[config.mk]
export PLATFORM = asap7
export DESIGN_NAME = dbus_arbiter_flat
export DESIGN_NICKNAME = d
export VERILOG_FILES = /design/src/rtl/dbus_arbiter_if.sv /design/src/rtl/dbus_arbiter.sv /design/src/flat_wrapper.sv
export SDC_FILE = /design/constraint.sdc
export NUM_CORES = 1
export LEC_CHECK = 0
export BUFFER_PORTS_ARGS = -buffer_cell BUFx2_ASAP7_75t_R
export CAP_MARGIN = 20
export CELL_PAD_IN_SITES_DETAIL_PLACEMENT = 1
export CELL_PAD_IN_SITES_GLOBAL_PLACEMENT = 2
export CORE_ASPECT_RATIO = 0.75
export CORE_MARGIN = 3
export CORE_UTILIZATION = 25
export CORNER = TC
export CTS_CLUSTER_DIAMETER = 8
export DETAILED_ROUTE_END_ITERATION = 12
export HOLD_SLACK_MARGIN = 10.0
export MAX_ROUTING_LAYER = M5
export PLACE_DENSITY = 0.79
export SKIP_CTS_REPAIR_TIMING = 1
export SYNTH_ARGS = -nofsm -noshare
export SYNTH_HDL_FRONTEND = slang
export SYNTH_SLANG_ARGS = --single-unit
[constraint.sdc]
# times in ps, capacitances in fF
create_clock -name clk -period 283 [get_ports clk]
set_input_delay 14.15 -clock clk [delete_from_list [all_inputs] [get_ports clk]]
set_output_delay 14.15 -clock clk [all_outputs]
set_load 3 [all_outputs]
[src/rtl/dbus_arbiter_if.sv]
// dbus_arbiter_if: CPU, DMA and data-memory bus signals around the data-bus arbiter
// slave  : arbiter side (takes requests and mem_rdata; drives grants, read returns and mem strobes)
// master : requester/memory side (drives requests and mem_rdata)
interface dbus_arbiter_if #(
    parameter int ADDR_W = 32,
    parameter int DATA_W = 32
);
    logic              cpu_req, cpu_we, cpu_gnt, cpu_stall, cpu_rvalid;
    logic [ADDR_W-1:0] cpu_addr;
    logic [DATA_W-1:0] cpu_wdata, cpu_rdata;
    logic              dma_req, dma_we, dma_lock, dma_gnt, dma_rvalid, dma_err;
    logic [ADDR_W-1:0] dma_addr;
    logic [DATA_W-1:0] dma_wdata, dma_rdata;
    logic              mem_rd, mem_wr;
    logic [ADDR_W-1:0] mem_addr;
    logic [DATA_W-1:0] mem_wdata, mem_rdata;
    modport slave (
        input  cpu_req, cpu_we, cpu_addr, cpu_wdata, dma_req, dma_we, dma_lock, dma_addr, dma_wdata, mem_rdata,
        output cpu_gnt, cpu_stall, cpu_rvalid, cpu_rdata, dma_gnt, dma_rvalid, dma_rdata, dma_err,
               mem_rd, mem_wr, mem_addr, mem_wdata
    );
    modport master (
        output cpu_req, cpu_we, cpu_addr, cpu_wdata, dma_req, dma_we, dma_lock, dma_addr, dma_wdata, mem_rdata,
        input  cpu_gnt, cpu_stall, cpu_rvalid, cpu_rdata, dma_gnt, dma_rvalid, dma_rdata, dma_err,
               mem_rd, mem_wr, mem_addr, mem_wdata
    );
endinterface

[src/rtl/dbus_arbiter.sv]
// dbus_arbiter: shares the single-port data memory between the CPU MEM stage and a DMA engine
// clk   : system clock
// reset : synchronous active-high reset
// bus   : dbus_arbiter_if.slave (CPU/DMA request ports, read returns, cpu_stall, dma_err, memory strobes)
module dbus_arbiter #(
    parameter int ADDR_W     = 32,
    parameter int DATA_W     = 32,
    parameter int MAX_BURST  = 4,
    parameter int STARVE_LIM = 8,
    parameter int PERIPH_BIT = 30
) (
    input logic clk,
    input logic reset,
    dbus_arbiter_if.slave bus
);
    typedef enum logic [1:0] {IDLE, CPU, DMA_BURST} state_t;
    state_t state, state_n;
    logic [3:0] burst_cnt, burst_n, starve_cnt, starve_n, cnt_inc;
    logic blk, blk_n, cpu_per, dma_per, dma_pri, cpu_gnt, dma_gnt, cpu_mem, dma_mem, lock_gnt;
    logic cpu_rv, dma_rv, dma_rz;
    logic [DATA_W-1:0] cpu_hold, dma_hold;
    // blk keeps a locked DMA from starting a new burst right after one ran to MAX_BURST,
    // until the CPU gets a grant or leaves the bus idle for a cycle.
    always_comb begin
        cpu_per = bus.cpu_addr[PERIPH_BIT];
        dma_per = bus.dma_addr[PERIPH_BIT];
        dma_pri = (bus.dma_lock & ~blk) | (starve_cnt == 4'(STARVE_LIM));
        // CPU peripheral accesses never occupy memory, so they do not contend with the DMA
        dma_gnt = ~reset & bus.dma_req & (~(bus.cpu_req & ~cpu_per) | dma_pri);
        cpu_gnt = ~reset & bus.cpu_req & (cpu_per | ~dma_gnt);
        cpu_mem = cpu_gnt & ~cpu_per;
        dma_mem = dma_gnt & ~dma_per;
        bus.cpu_gnt = cpu_gnt;
        bus.dma_gnt = dma_gnt;
        bus.cpu_stall = ~reset & bus.cpu_req & ~cpu_gnt;
        bus.dma_err = dma_gnt & dma_per;
        bus.mem_rd = dma_mem ? ~bus.dma_we : cpu_mem & ~bus.cpu_we;
        bus.mem_wr = dma_mem ? bus.dma_we : cpu_mem & bus.cpu_we;
        bus.mem_addr = dma_mem ? bus.dma_addr : cpu_mem ? bus.cpu_addr : '0;
        bus.mem_wdata = dma_mem ? bus.dma_wdata : cpu_mem ? bus.cpu_wdata : '0;
        bus.cpu_rvalid = ~reset & cpu_rv;
        bus.dma_rvalid = ~reset & dma_rv;
        bus.cpu_rdata = reset ? '0 : cpu_rv ? bus.mem_rdata : cpu_hold;
        bus.dma_rdata = reset ? '0 : dma_rv ? (dma_rz ? '0 : bus.mem_rdata) : dma_hold;
        lock_gnt = dma_gnt & bus.dma_lock & ~blk;
        cnt_inc = (state == DMA_BURST) ? burst_cnt + 4'd1 : 4'd1;
        state_n = lock_gnt ? ((cnt_inc == 4'(MAX_BURST)) ? IDLE : DMA_BURST) : cpu_gnt ? CPU : IDLE;
        burst_n = lock_gnt ? cnt_inc : '0;
        blk_n = (lock_gnt & (cnt_inc == 4'(MAX_BURST))) | (blk & bus.cpu_req & ~cpu_gnt);
        starve_n = dma_gnt ? '0 : (bus.dma_req & (starve_cnt != 4'(STARVE_LIM))) ? starve_cnt + 4'd1 : starve_cnt;
    end
    always_ff @(posedge clk) begin
        if (reset) begin
            state <= IDLE;
            burst_cnt <= '0;
            starve_cnt <= '0;
            blk <= 1'b0;
            cpu_rv <= 1'b0;
            dma_rv <= 1'b0;
            dma_rz <= 1'b0;
            cpu_hold <= '0;
            dma_hold <= '0;
        end else begin
            state <= state_n;
            burst_cnt <= burst_n;
            starve_cnt <= starve_n;
            blk <= blk_n;
            cpu_rv <= cpu_mem & ~bus.cpu_we;
            dma_rv <= dma_gnt & ~bus.dma_we;
            dma_rz <= dma_per;
            cpu_hold <= bus.cpu_rdata;
            dma_hold <= bus.dma_rdata;
        end
    end
endmodule

[src/flat_wrapper.sv]
// flat-port wrapper written by rule: the top's interface ports become plain ports
module dbus_arbiter_flat 
#(
    parameter int ADDR_W     = 32,
    parameter int DATA_W     = 32,
    parameter int MAX_BURST  = 4,
    parameter int STARVE_LIM = 8,
    parameter int PERIPH_BIT = 30
)
  (clk, reset, bus_cpu_req, bus_cpu_we, bus_cpu_addr, bus_cpu_wdata, bus_dma_req, bus_dma_we, bus_dma_lock, bus_dma_addr, bus_dma_wdata, bus_mem_rdata, bus_cpu_gnt, bus_cpu_stall, bus_cpu_rvalid, bus_cpu_rdata, bus_dma_gnt, bus_dma_rvalid, bus_dma_rdata, bus_dma_err, bus_mem_rd, bus_mem_wr, bus_mem_addr, bus_mem_wdata);
  dbus_arbiter_if #(.ADDR_W(ADDR_W), .DATA_W(DATA_W)) bus_i ();
  input logic clk;
  input logic reset;
  input wire logic [$bits(bus_i.cpu_req)-1:0] bus_cpu_req;
  input wire logic [$bits(bus_i.cpu_we)-1:0] bus_cpu_we;
  input wire logic [$bits(bus_i.cpu_addr)-1:0] bus_cpu_addr;
  input wire logic [$bits(bus_i.cpu_wdata)-1:0] bus_cpu_wdata;
  input wire logic [$bits(bus_i.dma_req)-1:0] bus_dma_req;
  input wire logic [$bits(bus_i.dma_we)-1:0] bus_dma_we;
  input wire logic [$bits(bus_i.dma_lock)-1:0] bus_dma_lock;
  input wire logic [$bits(bus_i.dma_addr)-1:0] bus_dma_addr;
  input wire logic [$bits(bus_i.dma_wdata)-1:0] bus_dma_wdata;
  input wire logic [$bits(bus_i.mem_rdata)-1:0] bus_mem_rdata;
  output wire logic [$bits(bus_i.cpu_gnt)-1:0] bus_cpu_gnt;
  output wire logic [$bits(bus_i.cpu_stall)-1:0] bus_cpu_stall;
  output wire logic [$bits(bus_i.cpu_rvalid)-1:0] bus_cpu_rvalid;
  output wire logic [$bits(bus_i.cpu_rdata)-1:0] bus_cpu_rdata;
  output wire logic [$bits(bus_i.dma_gnt)-1:0] bus_dma_gnt;
  output wire logic [$bits(bus_i.dma_rvalid)-1:0] bus_dma_rvalid;
  output wire logic [$bits(bus_i.dma_rdata)-1:0] bus_dma_rdata;
  output wire logic [$bits(bus_i.dma_err)-1:0] bus_dma_err;
  output wire logic [$bits(bus_i.mem_rd)-1:0] bus_mem_rd;
  output wire logic [$bits(bus_i.mem_wr)-1:0] bus_mem_wr;
  output wire logic [$bits(bus_i.mem_addr)-1:0] bus_mem_addr;
  output wire logic [$bits(bus_i.mem_wdata)-1:0] bus_mem_wdata;
  assign bus_i.cpu_req = bus_cpu_req;
  assign bus_i.cpu_we = bus_cpu_we;
  assign bus_i.cpu_addr = bus_cpu_addr;
  assign bus_i.cpu_wdata = bus_cpu_wdata;
  assign bus_i.dma_req = bus_dma_req;
  assign bus_i.dma_we = bus_dma_we;
  assign bus_i.dma_lock = bus_dma_lock;
  assign bus_i.dma_addr = bus_dma_addr;
  assign bus_i.dma_wdata = bus_dma_wdata;
  assign bus_i.mem_rdata = bus_mem_rdata;
  assign bus_cpu_gnt = bus_i.cpu_gnt;
  assign bus_cpu_stall = bus_i.cpu_stall;
  assign bus_cpu_rvalid = bus_i.cpu_rvalid;
  assign bus_cpu_rdata = bus_i.cpu_rdata;
  assign bus_dma_gnt = bus_i.dma_gnt;
  assign bus_dma_rvalid = bus_i.dma_rvalid;
  assign bus_dma_rdata = bus_i.dma_rdata;
  assign bus_dma_err = bus_i.dma_err;
  assign bus_mem_rd = bus_i.mem_rd;
  assign bus_mem_wr = bus_i.mem_wr;
  assign bus_mem_addr = bus_i.mem_addr;
  assign bus_mem_wdata = bus_i.mem_wdata;
  dbus_arbiter #(.ADDR_W(ADDR_W), .DATA_W(DATA_W), .MAX_BURST(MAX_BURST), .STARVE_LIM(STARVE_LIM), .PERIPH_BIT(PERIPH_BIT)) u_core (.clk(clk), .reset(reset), .bus(bus_i));
endmodule
[asap7_excerpts/config.mk]
# From asap7/config.mk (excerpt)
# A value set with ?= is a default, which the design's own settings replace.
export DONT_USE_CELLS          = *x1p*_ASAP7* *xp*_ASAP7*
export DONT_USE_CELLS          += SDF* ICG*
export IO_PLACER_H             ?= M4
export IO_PLACER_V             ?= M5
export PLACE_DENSITY ?= 0.60
export MIN_ROUTING_LAYER       ?= M2
export MIN_CLK_ROUTING_LAYER   ?= M4
export MAX_ROUTING_LAYER       ?= M7
[asap7_excerpts/tech.lef]
# From asap7/lef/asap7_tech_1x_201209.lef (excerpt)
LAYER M2
  TYPE ROUTING ;
  DIRECTION HORIZONTAL ;
  WIDTH 0.018 ;
  PITCH 0.045 0.036 ;
END M2
LAYER M3
  TYPE ROUTING ;
  DIRECTION VERTICAL ;
  PITCH 0.036 ;
  WIDTH 0.018 ;
END M3
LAYER M4
  TYPE ROUTING ;
  DIRECTION HORIZONTAL ;
  PITCH 0.048 ;
  WIDTH 0.024 ;
END M4
LAYER M5
  TYPE ROUTING ;
  DIRECTION VERTICAL ;
  PITCH 0.048 ;
  WIDTH 0.024 ;
END M5
LAYER M6
  TYPE ROUTING ;
  DIRECTION HORIZONTAL ;
  PITCH 0.064 ;
  WIDTH 0.032 ;
END M6
LAYER M7
  TYPE ROUTING ;
  DIRECTION VERTICAL ;
  PITCH 0.064 ;
  WIDTH 0.032 ;
  TYPE ROUTING ;
  DIRECTION VERTICAL ;
END M7
# From asap7/lef/asap7sc7p5t_28_R_1x_220121a.lef (excerpt)
SITE asap7sc7p5t
  CLASS CORE ;
  SIZE 0.054 BY 0.270 ;
END asap7sc7p5t
[asap7_excerpts/setRC.tcl]
# From asap7/setRC.tcl (excerpt)
# Resistance in kohm and capacitance in fF, per um of wire. Final timing uses extracted values instead.
set_layer_rc -layer M2 -resistance 4.62311E-02 -capacitance 1.84542E-01
set_layer_rc -layer M3 -resistance 3.63251E-02 -capacitance 1.53955E-01
set_layer_rc -layer M4 -resistance 2.03083E-02 -capacitance 1.89434E-01
set_layer_rc -layer M5 -resistance 1.93005E-02 -capacitance 1.71593E-01
set_layer_rc -layer M6 -resistance 1.18619E-02 -capacitance 1.76146E-01
set_layer_rc -layer M7 -resistance 1.25311E-02 -capacitance 1.47030E-01
set_wire_rc -signal -resistance 3.23151E-02 -capacitance 1.73323E-01
set_wire_rc -clock -resistance 5.13971E-02 -capacitance 1.44549E-01
[asap7_excerpts/cells.lib]
/* Parts of the Liberty data used for synthesis and timing (excerpt, values as in the source). It
   holds, for a selection of cell families, the type with the most instances after synthesis of run
   1. It also covers part of the worst setup path after layout of run 1. Delay tables are given for
   some arcs of that path. All files have the units and conditions of the first. Everything else is
   left out. */
/* asap7/lib/NLDM/asap7sc7p5t_AO_RVT_TT_nldm_211120.lib.gz */
library (asap7sc7p5t_AO_RVT_TT_nldm_211120) {
  delay_model : table_lookup;
  capacitive_load_unit (1,ff);
  leakage_power_unit : "1pW";
  time_unit : "1ps";
  voltage_unit : "1V";
  nom_temperature : 25;
  nom_voltage : 0.7;
  operating_conditions (PVT_0P7V_25C) {
    process : 1;
    temperature : 25;
    voltage : 0.7;
  }
  cell (AO32x1_ASAP7_75t_R) {
    area : 0.11664;
    leakage_power () {
      value : 118.948;
    }
    pin (Y) {
      direction : output;
      function : "(A1 * A2 * A3) + (B1 * B2)";
      max_capacitance : 46.08;
    }
    pin (A1) {
      direction : input;
      capacitance : 0.502399;
    }
    pin (A2) {
      direction : input;
      capacitance : 0.416872;
    }
    pin (A3) {
      direction : input;
      capacitance : 0.465327;
    }
    pin (B1) {
      direction : input;
      capacitance : 0.443051;
    }
    pin (B2) {
      direction : input;
      capacitance : 0.401133;
    }
  }
}
/* asap7/lib/NLDM/asap7sc7p5t_SEQ_RVT_TT_nldm_220123.lib */
library (asap7sc7p5t_SEQ_RVT_TT_nldm_220123) {
  lu_table_template (delay_template_7x7) {
    variable_1 : input_net_transition;
    variable_2 : total_output_net_capacitance;
  }
  cell (DFFHQNx1_ASAP7_75t_R) {
    area : 0.2916;
    leakage_power () {
      value : 229.737;
    }
    pin (QN) {
      direction : output;
      function : "IQN";
      max_capacitance : 46.08;
      timing () {
        related_pin : "CLK";
        timing_sense : non_unate;
        timing_type : rising_edge;
        cell_fall (delay_template_7x7) {
          index_1 ("5, 10, 20, 40, 80, 160, 320");
          index_2 ("0.72, 1.44, 2.88, 5.76, 11.52, 23.04, 46.08");
          values ( \
            "45.3965, 50.6291, 58.9449, 71.3712, 92.0028, 130.155, 205.035", \
            "47.1353, 52.3665, 60.6831, 73.1098, 93.7363, 131.906, 206.78", \
            "50.4067, 55.6394, 63.9543, 76.3841, 97.0178, 135.181, 210.049", \
            "56.0443, 61.2689, 69.5821, 82.014, 102.663, 140.816, 215.688", \
            "63.7522, 69.0054, 77.3232, 89.7627, 110.403, 148.556, 223.446", \
            "74.2208, 79.4393, 87.7537, 100.194, 120.85, 159.017, 233.905", \
            "88.24, 93.4425, 101.744, 114.199, 134.848, 173.039, 247.907" \
          );
        }
      }
    }
    pin (CLK) {
      direction : input;
      capacitance : 0.474736;
    }
    pin (D) {
      direction : input;
      capacitance : 0.558822;
    }
    ff (IQN,IQNN) {
      clocked_on : "CLK";
      next_state : "!D";
    }
  }
}
/* asap7/lib/NLDM/asap7sc7p5t_SIMPLE_RVT_TT_nldm_211120.lib.gz */
library (asap7sc7p5t_SIMPLE_RVT_TT_nldm_211120) {
  lu_table_template (delay_template_7x7_x1) {
    variable_1 : input_net_transition;
    variable_2 : total_output_net_capacitance;
  }
  cell (AND2x2_ASAP7_75t_R) {
    area : 0.08748;
    leakage_power () {
      value : 149.786;
    }
    pin (Y) {
      direction : output;
      function : "(A * B)";
      max_capacitance : 92.16;
    }
    pin (A) {
      direction : input;
      capacitance : 0.483326;
    }
    pin (B) {
      direction : input;
      capacitance : 0.526322;
    }
  }
  cell (AND2x4_ASAP7_75t_R) {
    area : 0.1458;
    pin (Y) {
      direction : output;
      function : "(A * B)";
      max_capacitance : 184.32;
      timing () {
        related_pin : "B";
        timing_sense : positive_unate;
        timing_type : combinational;
        cell_fall (delay_template_7x7_x1) {
          index_1 ("5, 10, 20, 40, 80, 160, 320");
          index_2 ("2.88, 5.76, 11.52, 23.04, 46.08, 92.16, 184.32");
          values ( \
            "18.3162, 21.3482, 26.6195, 36.3017, 55.1706, 92.8013, 167.824", \
            "19.9531, 23.0185, 28.2811, 37.9827, 56.8738, 94.4759, 169.524", \
            "23.5853, 26.6441, 31.7598, 41.4438, 60.4536, 98.0235, 173.079", \
            "29.9107, 33.0329, 38.357, 48.0821, 66.9339, 104.49, 179.53", \
            "38.7101, 42.114, 47.6299, 57.5061, 76.3985, 113.999, 188.973", \
            "51.1006, 54.7865, 60.7765, 70.838, 89.8479, 127.557, 202.445", \
            "68.4431, 72.7594, 79.2852, 89.8106, 108.917, 146.392, 221.453" \
          );
        }
      }
    }
    pin (A) {
      direction : input;
      capacitance : 1.02282;
    }
    pin (B) {
      direction : input;
      capacitance : 0.986417;
    }
  }
  cell (OR3x1_ASAP7_75t_R) {
    area : 0.08748;
    pin (Y) {
      direction : output;
      function : "(A) + (B) + (C)";
      max_capacitance : 46.08;
      timing () {
        related_pin : "C";
        timing_sense : positive_unate;
        timing_type : combinational;
        cell_fall (delay_template_7x7_x1) {
          index_1 ("5, 10, 20, 40, 80, 160, 320");
          index_2 ("0.72, 1.44, 2.88, 5.76, 11.52, 23.04, 46.08");
          values ( \
            "27.9606, 31.5357, 37.4773, 47.77, 66.8839, 104.335, 178.991", \
            "29.074, 32.6708, 38.621, 48.8835, 68.0187, 105.477, 180.134", \
            "31.1625, 34.7543, 40.6799, 50.9759, 70.111, 107.56, 182.219", \
            "34.8504, 38.4776, 44.4442, 54.7112, 73.8859, 111.315, 185.969", \
            "40.131, 43.9123, 50.0861, 60.5315, 79.814, 117.305, 191.944", \
            "47.9471, 51.9898, 58.5046, 69.3361, 88.8213, 126.511, 201.259", \
            "60.1479, 64.6324, 71.6151, 82.9485, 102.859, 140.383, 215.225" \
          );
        }
      }
    }
    pin (A) {
      direction : input;
      capacitance : 0.591509;
    }
    pin (B) {
      direction : input;
      capacitance : 0.553062;
    }
    pin (C) {
      direction : input;
      capacitance : 0.553348;
    }
  }
}
**Use of the excerpt's cells after synthesis of run 1**

Cells by type:

| cell | count | total area (µm²) |
|---|---|---|
| AND2x2 | 134 | 11.722 |
| DFFHQNx1 | 78 | 22.745 |
| AO32x1 | 65 | 7.582 |
| OR3x1 | 3 | 0.262 |
| AND2x4 | 1 | 0.146 |
| other types (19) | 228 | 19.712 |
| all cells | 509 | 62.169 |

**Worst setup path after layout of run 1, arc by arc**

Extracted parasitics: loads include the wires, and delays are computed at the effective capacitance, not at the whole load.

- Path type: reg2out
- Clock arrival at the launching flip-flop: 64.9 ps

Arcs:

| cell | timing arc | edge in and out | wire delay to the input (ps) | input transition (ps) | load (fF) | arc delay (ps) | arrival at the output (ps) |
|---|---|---|---|---|---|---|---|
| DFFHQNx1 | CLK -> QN | rise -> fall | 0.0 | 26.2 | 1.95 | 60.3 | 125.2 |
| AND2x4 | B -> Y | fall -> fall | 0.2 | 29.2 | 1.47 | 25.0 | 150.3 |
| OR3x1 | C -> Y | fall -> fall | 0.1 | 7.7 | 1.40 | 31.9 | 182.3 |
| BUFx3 | A -> Y | fall -> fall | 0.1 | 16.7 | 1.82 | 21.4 | 203.8 |
| OAI21x1 | A1 -> Y | fall -> rise | 0.1 | 9.0 | 1.29 | 13.8 | 217.7 |
| BUFx6f | A -> Y | rise -> rise | 0.1 | 19.7 | 11.23 | 25.0 | 242.8 |
| BUFx10 | A -> Y | rise -> rise | 1.7 | 23.0 | 5.16 | 25.1 | 269.6 |
| AO32x1 | A2 -> Y | rise -> rise | 2.1 | 13.2 | 0.96 | 25.8 | 297.5 |
| BUFx3 | A -> Y | rise -> rise | 0.1 | 16.3 | 4.03 | 22.9 | 320.5 |

- Data arrival time: 321.3 ps
- Required time: 268.9 ps
- Slack: -52.5 ps

==> results.json, run 1 <==
{
  "seqPwrFrac_pct": 41.6,
  "slowest_stage": "DFFHQNx1",
  "die_w_um": 24.2,
  "grt.overflow.total": 0,
  "syn_to_final_growth_pct": 67.9,
  "drtIter0Drc": 159,
  "utilization_pct": 43.5,
  "p_sw_share_pct": 27.4,
  "pwr_density_cell_mw_per_mm2": 7750,
  "drtAntennaViolNets": 0,
  "irDropWorstVdd_mv": 2.86,
  "critical_path_required_ps": 269,
  "drv_cap": 0,
  "globalplace.congestion": 0.709,
  "crit_path_start_kind": "register",
  "slew_viol_final": 0,
  "fin_crit_ps": 335,
  "routed_wl_um": 3230,
  "viasPerCell": 6.55,
  "hold_class": "primary input to register",
  "fill_cells": 1579,
  "clock_latency_ps": 65,
  "syn_area_um2": 62.2,
  "cts-root-buf": "BUFx4",
  "routedWlPerCell_um": 3.20,
  "status": "finished with violations",
  "setup_viol": 100,
  "power.leakage_uw": 0.129,
  "grt_pass1_wl_um": 3890,
  "slowest_delay_ps": 60,
  "ctsHtreeMaxLevel": 3,
  "die_area_um2": 476,
  "avgSynthCellArea_um2": 0.122,
  "grt_use_total_pct": 8.97,
  "crit_top_cell": "BUFx3",
  "ys_warn_count": 1,
  "cp_max_fo": 6,
  "rows": 49,
  "coreArea_um2": 240,
  "vias": 6599,
  "diodes": 0,
  "drc": 0,
  "wl_m3_um": 1250,
  "comb_power_share_pct": 25.4,
  "ys_ff_latch": 78,
  "stdcell_area_um2": 104,
  "grt_pass1_vias": 5667,
  "syn_nets": 676,
  "rsz0062_at_grt": "yes",
  "dpl.hpwl_um": 2380,
  "crit_chain": "AND2x4 > OR3x1 > BUFx3 > OAI21x1 > BUFx6f > BUFx10 > AO32x1 > BUFx3",
  "dp.cells": 871,
  "violations": "setup timing",
  "clkPwrFrac_pct": 33.0,
  "synth_cell_types": 24,
  "yosysSeqAreaShare_pct": 36.6,
  "crit_type": "register to output pin",
  "numClockSinks": 78,
  "io_pins": 303,
  "clk_pin_slew_worst_paths_ps": 26,
  "endpoint_kind": "output pin",
  "cts_buffers": 9,
  "finalWorstSetupSlack_ps": -52.5,
  "initial_core_util_pct": 25.9,
  "period_share_pct": 119,
  "relSlewSlack_pct": 58.5,
  "p_switching_uw": 222,
  "synth_cells": 509,
  "dpl_cell_area_um2": 84.5,
  "p_int_uw": 587,
  "power.total_uw": 810,
  "worstPathArrival_ps": 321,
  "cts_tree": "built",
  "skew_ps": 3.92,
  "fin_nets": 1072,
  "finalHoldViolCount": 0,
  "m4_wirelength_um": 749,
  "grt_max_degree": 80,
  "port_buffers": 301,
  "worst_slew_pin_slew_ps": 133,
  "dr.pass1.iters": 4,
  "tns_ps": -3708,
  "wirelength_m2_um": 1080,
  "fmax_mhz": 2980,
  "final_cells": 1008,
  "die_h_um": 19.7,
  "drive_gt1_share_pct": 70.1,
  "clockBufferDepth": 2
}
==> critical path: cells and delay by family (launching register included) <==
family	cells	cell delay, ps
buffers and inverters	4	94
DFF	1	60
and+or+nand+nor	2	57
AOI/OAI and AO/OA	2	40
==> logic make-up after synthesis <==
group / count (synthesis) / share of synthesized area, %
AOI/OAI and AO/OA: 138 / 25.2
xor gates and xnor gates: 4 / 1.03
DFF: 78 / 36.6
other: 1 / 0.0704
buffers and inverters: 96 / 9.80
and+or+nand+nor: 192 / 27.3
==> registers in the layout, summed over array words and instances, names as in the netlist <==
register           flops
u_core.burst_cnt       4
u_core.dma_rv          1
u_core.cpu_rv          1
u_core.dma_rz          1
u_core.cpu_hold       32
u_core.state           2
u_core.blk             1
u_core.starve_cnt      4
u_core.dma_hold       32
==> stage by stage <==
stage | hold WS (ps) | worst slack (ps)
final | 16.7 | -52.5
after global routing | 13.3 | -63.6
after CTS | -34.1 | -63.0
after detailed placement | 42.4 | 15.1
after global placement | 41.7 | 20.3
after floorplan | 20.2 | 38.1
==> worst paths after layout <==
kind                                       from              endpoint  slack [ps]  cells past startpoint
worst min-delay path                bus_dma_req  u_core.starve_cnt[1]          17                      5
worst max register to register       u_core.blk  u_core.starve_cnt[1]           9                      9
worst min register to register  u_core.state[0]   u_core.burst_cnt[0]          70                      2
worst max-delay path                 u_core.blk      bus_mem_addr[18]         -52                      8
==> cells in the mapped netlist <==
cell        n  area, um^2
AND2x2    134        11.7
AND2x4      1       0.146
AND3x1      7       0.612
AND4x1      5       0.510
AND5x1      2       0.233
AO21x1     33        2.89
AO22x1     32        4.20
AO32x1     65        7.58
AOI211x1    1       0.175
AOI21x1     2       0.233
BUFx2      44        3.21
BUFx6f      6       0.875
DFFHQNx1   78        22.7
INVx1      46        2.01
NAND2x1     3       0.262
NOR2x1     36        3.15
OA211x2     1       0.117
OA21x2      1       0.102
OAI21x1     3       0.350
OR3x1       3       0.262
OR4x1       1       0.102
TIELOx1     1      0.0437
XNOR2x2     1       0.160
XOR2x2      3       0.481
==> routing by layer <==
layer / GRT usage (%) / share of wire (%) / vias up
M7: - / 0 / -
M6: - / 0 / 0
M5: 2.53 / 4.8 / 0
M4: 9.87 / 23 / 124
M3: 10.4 / 39 / 517
M2: 12.0 / 33 / 3401
M1: - / - / 2557
==> power by group through the flow <==
stage,Sequential (uW),Clock (uW),Combinational [uW]
2_1_floorplan,351,0,85.5
3_3_place_gp,350,0,155
3_5_place_dp,350,0,155
4_1_cts,336,273,155
5_1_grt,337,283,215
6_report,337,267,206
==> cell usage in the layout (no fill, tap or decap) <==
cell / Yosys / layout
AND2x2: 134 / 132
AND2x4: 1 / 4
AND2x6: 0 / 2
AND3x1: 7 / 7
AND4x1: 5 / 4
AND4x2: 0 / 1
AND5x1: 2 / 2
AO21x1: 33 / 33
AO22x2: 0 / 32
AO32x1: 65 / 65
AOI211x1: 1 / 1
AOI21x1: 2 / 2
BUFx10: 0 / 2
BUFx12f: 0 / 12
BUFx2: 44 / 256
BUFx24: 0 / 2
BUFx3: 0 / 110
BUFx4: 0 / 9
BUFx4f: 0 / 2
BUFx6f: 6 / 51
DFFHQNx1: 78 / 78
INVx1: 46 / 43
INVx2: 0 / 1
INVx3: 0 / 3
INVx5: 0 / 2
INVx6: 0 / 1
NAND2x1: 3 / 3
NOR2x1: 36 / 26
NOR2x2: 0 / 10
OA211x2: 1 / 1
OA21x2: 1 / 1
OAI21x1: 3 / 3
OR3x1: 3 / 3
OR4x1: 1 / 1
TIELOx1: 1 / 1
XNOR2x2: 1 / 1
XOR2x2: 3 / 3
==> cell type report <==
cell class | count | area [um^2] | share of cell area, %
repair buffers | 432 | 39.4 | 37.8
well taps | 98 | 2.86 | 2.74
clock inverters | 4 | 0.394 | 0.377
flip-flops and latches | 78 | 22.7 | 21.8
clock buffers | 12 | 1.87 | 1.79
inverters | 46 | 2.08 | 2.00
multi-input cells | 337 | 35.0 | 33.5
tie cells | 1 | 0.0437 | 0.0419
(Power assumes the default switching activity.)
==> inputs of run 2 (changes only) <==
==> constraint.sdc (replaced) <==
# times in ps, capacitances in fF
create_clock -name clk -period 283 [get_ports clk]
set_input_delay 42.45 -clock clk [delete_from_list [all_inputs] [get_ports clk]]
set_output_delay 42.45 -clock clk [all_outputs]
set_load 3 [all_outputs]
==> results.json, run 2 (synthesis gave the netlist of run 1 again) <==
{
  "cp_max_fo": 20,
  "dr.pass1.iters": 4,
  "utilization_pct": 42.9,
  "finalHoldViolCount": 0,
  "crit_buf_inv": 2,
  "worst_slew_pin_slew_ps": 169,
  "top_regs": "u_core.cpu_hold (32), u_core.dma_hold (32)",
  "critical_path_required_ps": 241,
  "fmax_mhz": 2730,
  "fin_crit_ps": 366,
  "fin_nets": 1013,
  "final_common_cell": "BUFx2",
  "fill_cells": 1553,
  "globalplace.congestion": 0.716,
  "worstPathArrival_ps": 324,
  "die_area_um2": 476,
  "cts-root-buf": "BUFx4",
  "viasPerCell": 6.64,
  "power.leakage_uw": 0.132,
  "vias": 6299,
  "seqCellArea_um2": 22.7,
  "m4_wirelength_um": 769,
  "slowest_delay_ps": 59,
  "period_share_pct": 129,
  "crit_type": "register to output pin",
  "setup_viol": 133,
  "initial_core_util_pct": 25.9,
  "irDropWorstVdd_mv": 3.57,
  "grt_use_total_pct": 8.89,
  "clk_pin_slew_worst_paths_ps": 26,
  "drv_cap": 0,
  "final_cells": 949,
  "clockBufferDepth": 2,
  "io_pins": 303,
  "drtAntennaViolNets": 0,
  "ctsHtreeMaxLevel": 3,
  "wirelength_m2_um": 1010,
  "coreArea_um2": 240,
  "rows": 49,
  "crit_path_start_kind": "register",
  "multiInputGateArea_um2": 37.5,
  "dpl_cell_area_um2": 85.5,
  "routedWlPerCell_um": 3.27,
  "drc": 0,
  "pwr_density_cell_mw_per_mm2": 7210,
  "grt.overflow.total": 0,
  "wl_m3_um": 1170,
  "die_w_um": 24.2,
  "routed_wl_um": 3100,
  "cts_buffers": 9,
  "status": "finished with violations",
  "crit_chain": "AND2x4 > OR3x1 > OA211x2 > BUFx6f > AO32x1 > BUFx3",
  "drive_gt1_share_pct": 69.4,
  "stdcell_area_um2": 103,
  "grt_pass1_wl_um": 3850,
  "slew_viol_final": 0,
  "numClockSinks": 78,
  "slowest_stage": "DFFHQNx1",
  "skew_ps": 3.90,
  "cp_top_family": "compound AO/OA/AOI/OAI gates",
  "syn_to_final_growth_pct": 65.5,
  "diodes": 0,
  "violations": "setup timing",
  "dp.cells": 879,
  "cts_tree": "built",
  "finalWorstSetupSlack_ps": -83.4,
  "dpl.hpwl_um": 2380,
  "rsz0062_at_grt": "yes",
  "final_cell_mix": "BUFx2, AND2x2, BUFx3, DFFHQNx1, BUFx6f",
  "grt_pass1_vias": 5703,
  "port_buffers": 301,
  "endpoint_kind": "output pin",
  "hold_class": "primary input to register",
  "die_h_um": 19.7,
  "clock_latency_ps": 64,
  "grt_max_degree": 89,
  "relSlewSlack_pct": 47.2,
  "drtIter0Drc": 250
}
## run 2: cell types whose count changed in the layout (fill, tap and decap cells not counted), moves of 12 or more
cell    before  now
AND2x2     132  101
AND2x4       4   35
BUFx2      256  199
BUFx3      110   86
BUFx6f      51   76
NOR2x1      26   14
NOR2x2      10   22
## run 2: final cells by class
class	count	area share, %
timing repair buffer	373	35.0
clock buffer	12	1.28
tie	1	0.0425
sequential	78	22.1
multi-input combinational	337	36.4
tap	98	2.78
clock inverter	4	0.340
inverter	46	2.03
## run 2: per-stage QoR
| step | power [uW] | setup WS, ps | hold WS (ps) | TNS [ps] |
|---|---|---|---|---|
| floorplan | 436 | 9.77 | 48.5 | 0 |
| global placement | 507 | -10.4 | 70.2 | -542 |
| detailed placement | 508 | -11.3 | 70.3 | -550 |
| CTS | 710 | -87.1 | -2.17 | -9242 |
| global route | 767 | -97.2 | 9.83 | -8944 |
| finish | 742 | -83.4 | 15.6 | -7100 |
## run 2: path summary, 6_finish.rpt
check,slack (ps),from,endpoint,depth (start not counted)
min,16,bus_mem_rdata[24],u_core.dma_hold[24],3
max reg2reg,57,u_core.cpu_rv,u_core.cpu_hold[14],7
max,-83,u_core.blk,bus_mem_addr[18],6
min reg2reg,70,u_core.state[0],u_core.burst_cnt[0],2
## run 2: power by group
group | switching, uW | internal [uW] | leakage (uW)
registers | 3.53 | 334 | 0.0172
logic | 89.1 | 106 | 0.113
clock network | 120 | 89.1 | 0.00200
total | 213 | 529 | 0.132
## run 2: routing by layer
layer	GRT usage, %	share of wire [%]
M2	11.5	33
M7	-	0
M3	10.3	38
M6	-	0
M5	2.47	5.0
M4	10.3	25
## run 2: worst register-to-register path, stage delays in order (launching register included)
cell	delay, ps
DFFHQNx1	67
INVx3	24
BUFx6f	28
BUFx12f	22
NOR2x1	16
AO21x1	20
BUFx3	19
AND2x2	18
==> inputs of run 3 (changes only) <==
Settings changed: CORE_UTILIZATION 25 to 23, PLACE_DENSITY 0.79 to 0.77, SKIP_CTS_REPAIR_TIMING 1 to default.
Clock period 283 ps to 330 ps, I/O delays scaled along.
==> results.json, run 3 (synthesis gave the netlist of run 1 again) <==
{
  "hold_path_depth": 3,
  "slew_viol_final": 0,
  "grt_use_total_pct": 8.50,
  "crit_type": "register to output pin",
  "vias": 6025,
  "initial_core_util_pct": 23.8,
  "diodes": 0,
  "hold_class": "primary input to register",
  "status": "finished with violations",
  "relSlewSlack_pct": 54.2,
  "crit_chain": "AND2x4 > OR3x1 > OA211x2 > BUFx12f > AO32x1 > BUFx3",
  "io_pins": 303,
  "cp_max_fo": 33,
  "port_buffers": 301,
  "critical_path_required_ps": 281,
  "hold_path_startpoint": "bus_cpu_req",
  "slowest_delay_ps": 58,
  "rrSetupSlack_ps": 89,
  "dr.pass1.iters": 4,
  "drtIter0Drc": 196,
  "period_share_pct": 114,
  "final_common_cell": "BUFx2",
  "skew_ps": 4.30,
  "die_h_um": 20.2,
  "rsz0062_at_grt": "yes",
  "syn_to_final_growth_pct": 54.2,
  "reg2reg_to": "u_core.cpu_rv",
  "cts-root-buf": "BUFx4",
  "viasPerCell": 6.55,
  "dp.cells": 875,
  "final_cells": 920,
  "grt_pass1_vias": 5720,
  "coreArea_um2": 261,
  "die_w_um": 25.0,
  "routed_wl_um": 3000,
  "clockBufferDepth": 2,
  "endpoint_kind": "output pin",
  "finalWorstSetupSlack_ps": -46.6,
  "grt_pass1_wl_um": 3890,
  "dp_slack_ps": 18.1,
  "r2r-start": "u_core.blk",
  "routedWlPerCell_um": 3.26,
  "crit_path_start_kind": "register",
  "numClockSinks": 78,
  "slowest_stage": "DFFHQNx1",
  "die_area_um2": 506,
  "finalHoldViolCount": 0,
  "drc": 0,
  "drv_cap": 0,
  "fin_crit_ps": 377,
  "worst_slew_pin_slew_ps": 147,
  "clock_latency_ps": 65,
  "power.leakage_uw": 0.115,
  "fmax_mhz": 2660,
  "grt.overflow.total": 0,
  "top_regs": "u_core.cpu_hold (32), u_core.dma_hold (32)",
  "globalplace.congestion": 0.676,
  "drive_gt1_share_pct": 64.4,
  "final_cell_mix": "BUFx2, AND2x2, BUFx3, DFFHQNx1, AO32x1",
  "grt_max_degree": 87,
  "drtAntennaViolNets": 0,
  "ctsHtreeMaxLevel": 3,
  "worst_r2r_path_depth": 5,
  "fin_nets": 981,
  "clk_pin_slew_worst_paths_ps": 24,
  "worstPathArrival_ps": 327,
  "violations": "setup timing",
  "cts_tree": "built",
  "hold-path-endpoint": "u_core.state[0]",
  "setup_viol": 66,
  "dpl.hpwl_um": 2390,
  "rows": 51,
  "cts_buffers": 9,
  "pwr_density_cell_mw_per_mm2": 6440,
  "irDropWorstVdd_mv": 1.68,
  "fill_cells": 1604
}
run 3: cell types whose count changed in the layout (fill, tap and decap cells not counted), sizes merged:
cell and delta:
BUF -29, AND2 -2, INV -2
run 3: repair_timing:
item / CTS / global route
cloned: 0 / 7
endpoints found under the setup margin: 116 / 112
hold buffers: 2 / 0
pin swaps: 2 / 5
setup buffers: 2 / 19
resized for setup: 10 / 179
endpoints found under the hold margin: 2 / 0
run 3: worst max path at each step:
stage | from | end | slack, ps | cells after the start
finish | u_core.blk | bus_mem_wdata[0] | -47 | 6
global route | u_core.blk | bus_mem_wdata[2] | -56 | 6
CTS | u_core.blk | bus_mem_wdata[2] | -49 | 6
detailed placement | bus_dma_lock | bus_mem_wdata[2] | 18 | 7
global placement | bus_dma_lock | bus_mem_wdata[2] | 17 | 7
floorplan | u_core.blk | bus_mem_addr[0] | 50 | 6
run 3: metrics by stage:
stage	TNS, ps	hold slack (ps)	total power, uW	util [%]	area [um^2]
floorplan	0	55.5	374	-	62.2
finish	-2602	17.8	618	36.7	95.8
global route	-3786	13.5	641	36.7	95.8
global placement	0	71.1	434	32.5	84.7
CTS	-2922	14.8	611	33.4	87.1
detailed placement	0	70.7	434	32.5	84.7
run 3: area by class of cell:
type | instances | area, um^2 | share of cell area, %
Clock inverter | 2 | 0.175 | 0.183
Clock buffer | 13 | 1.47 | 1.54
Tie cell | 1 | 0.0437 | 0.0456
Tap cell | 102 | 2.97 | 3.10
Multi-Input combinational cell | 335 | 34.9 | 36.4
Timing Repair Buffer | 343 | 31.5 | 32.8
Sequential cell | 78 | 22.7 | 23.7
Inverter | 46 | 2.08 | 2.18
run 3: where the power goes:
group | switching [uW] | total, uW | internal (uW)
combinational | 70.8 | 149 | 78.2
sequential | 2.75 | 289 | 286
clock | 96.2 | 180 | 83.3
total | 170 | 618 | 448
run 3: critical path: cells and delay by family (launching register included):
kind | cells | cell delay, ps
buf+inv | 2 | 49
compound gates | 2 | 82
simple gates | 2 | 62
flops | 1 | 58
run 3: per-layer routing:
layer	GRT usage, %	routed length (um)
M2	10.8	946
M3	10.3	1090
M4	10.1	825
M5	1.85	135
M6	-	0
M7	-	0
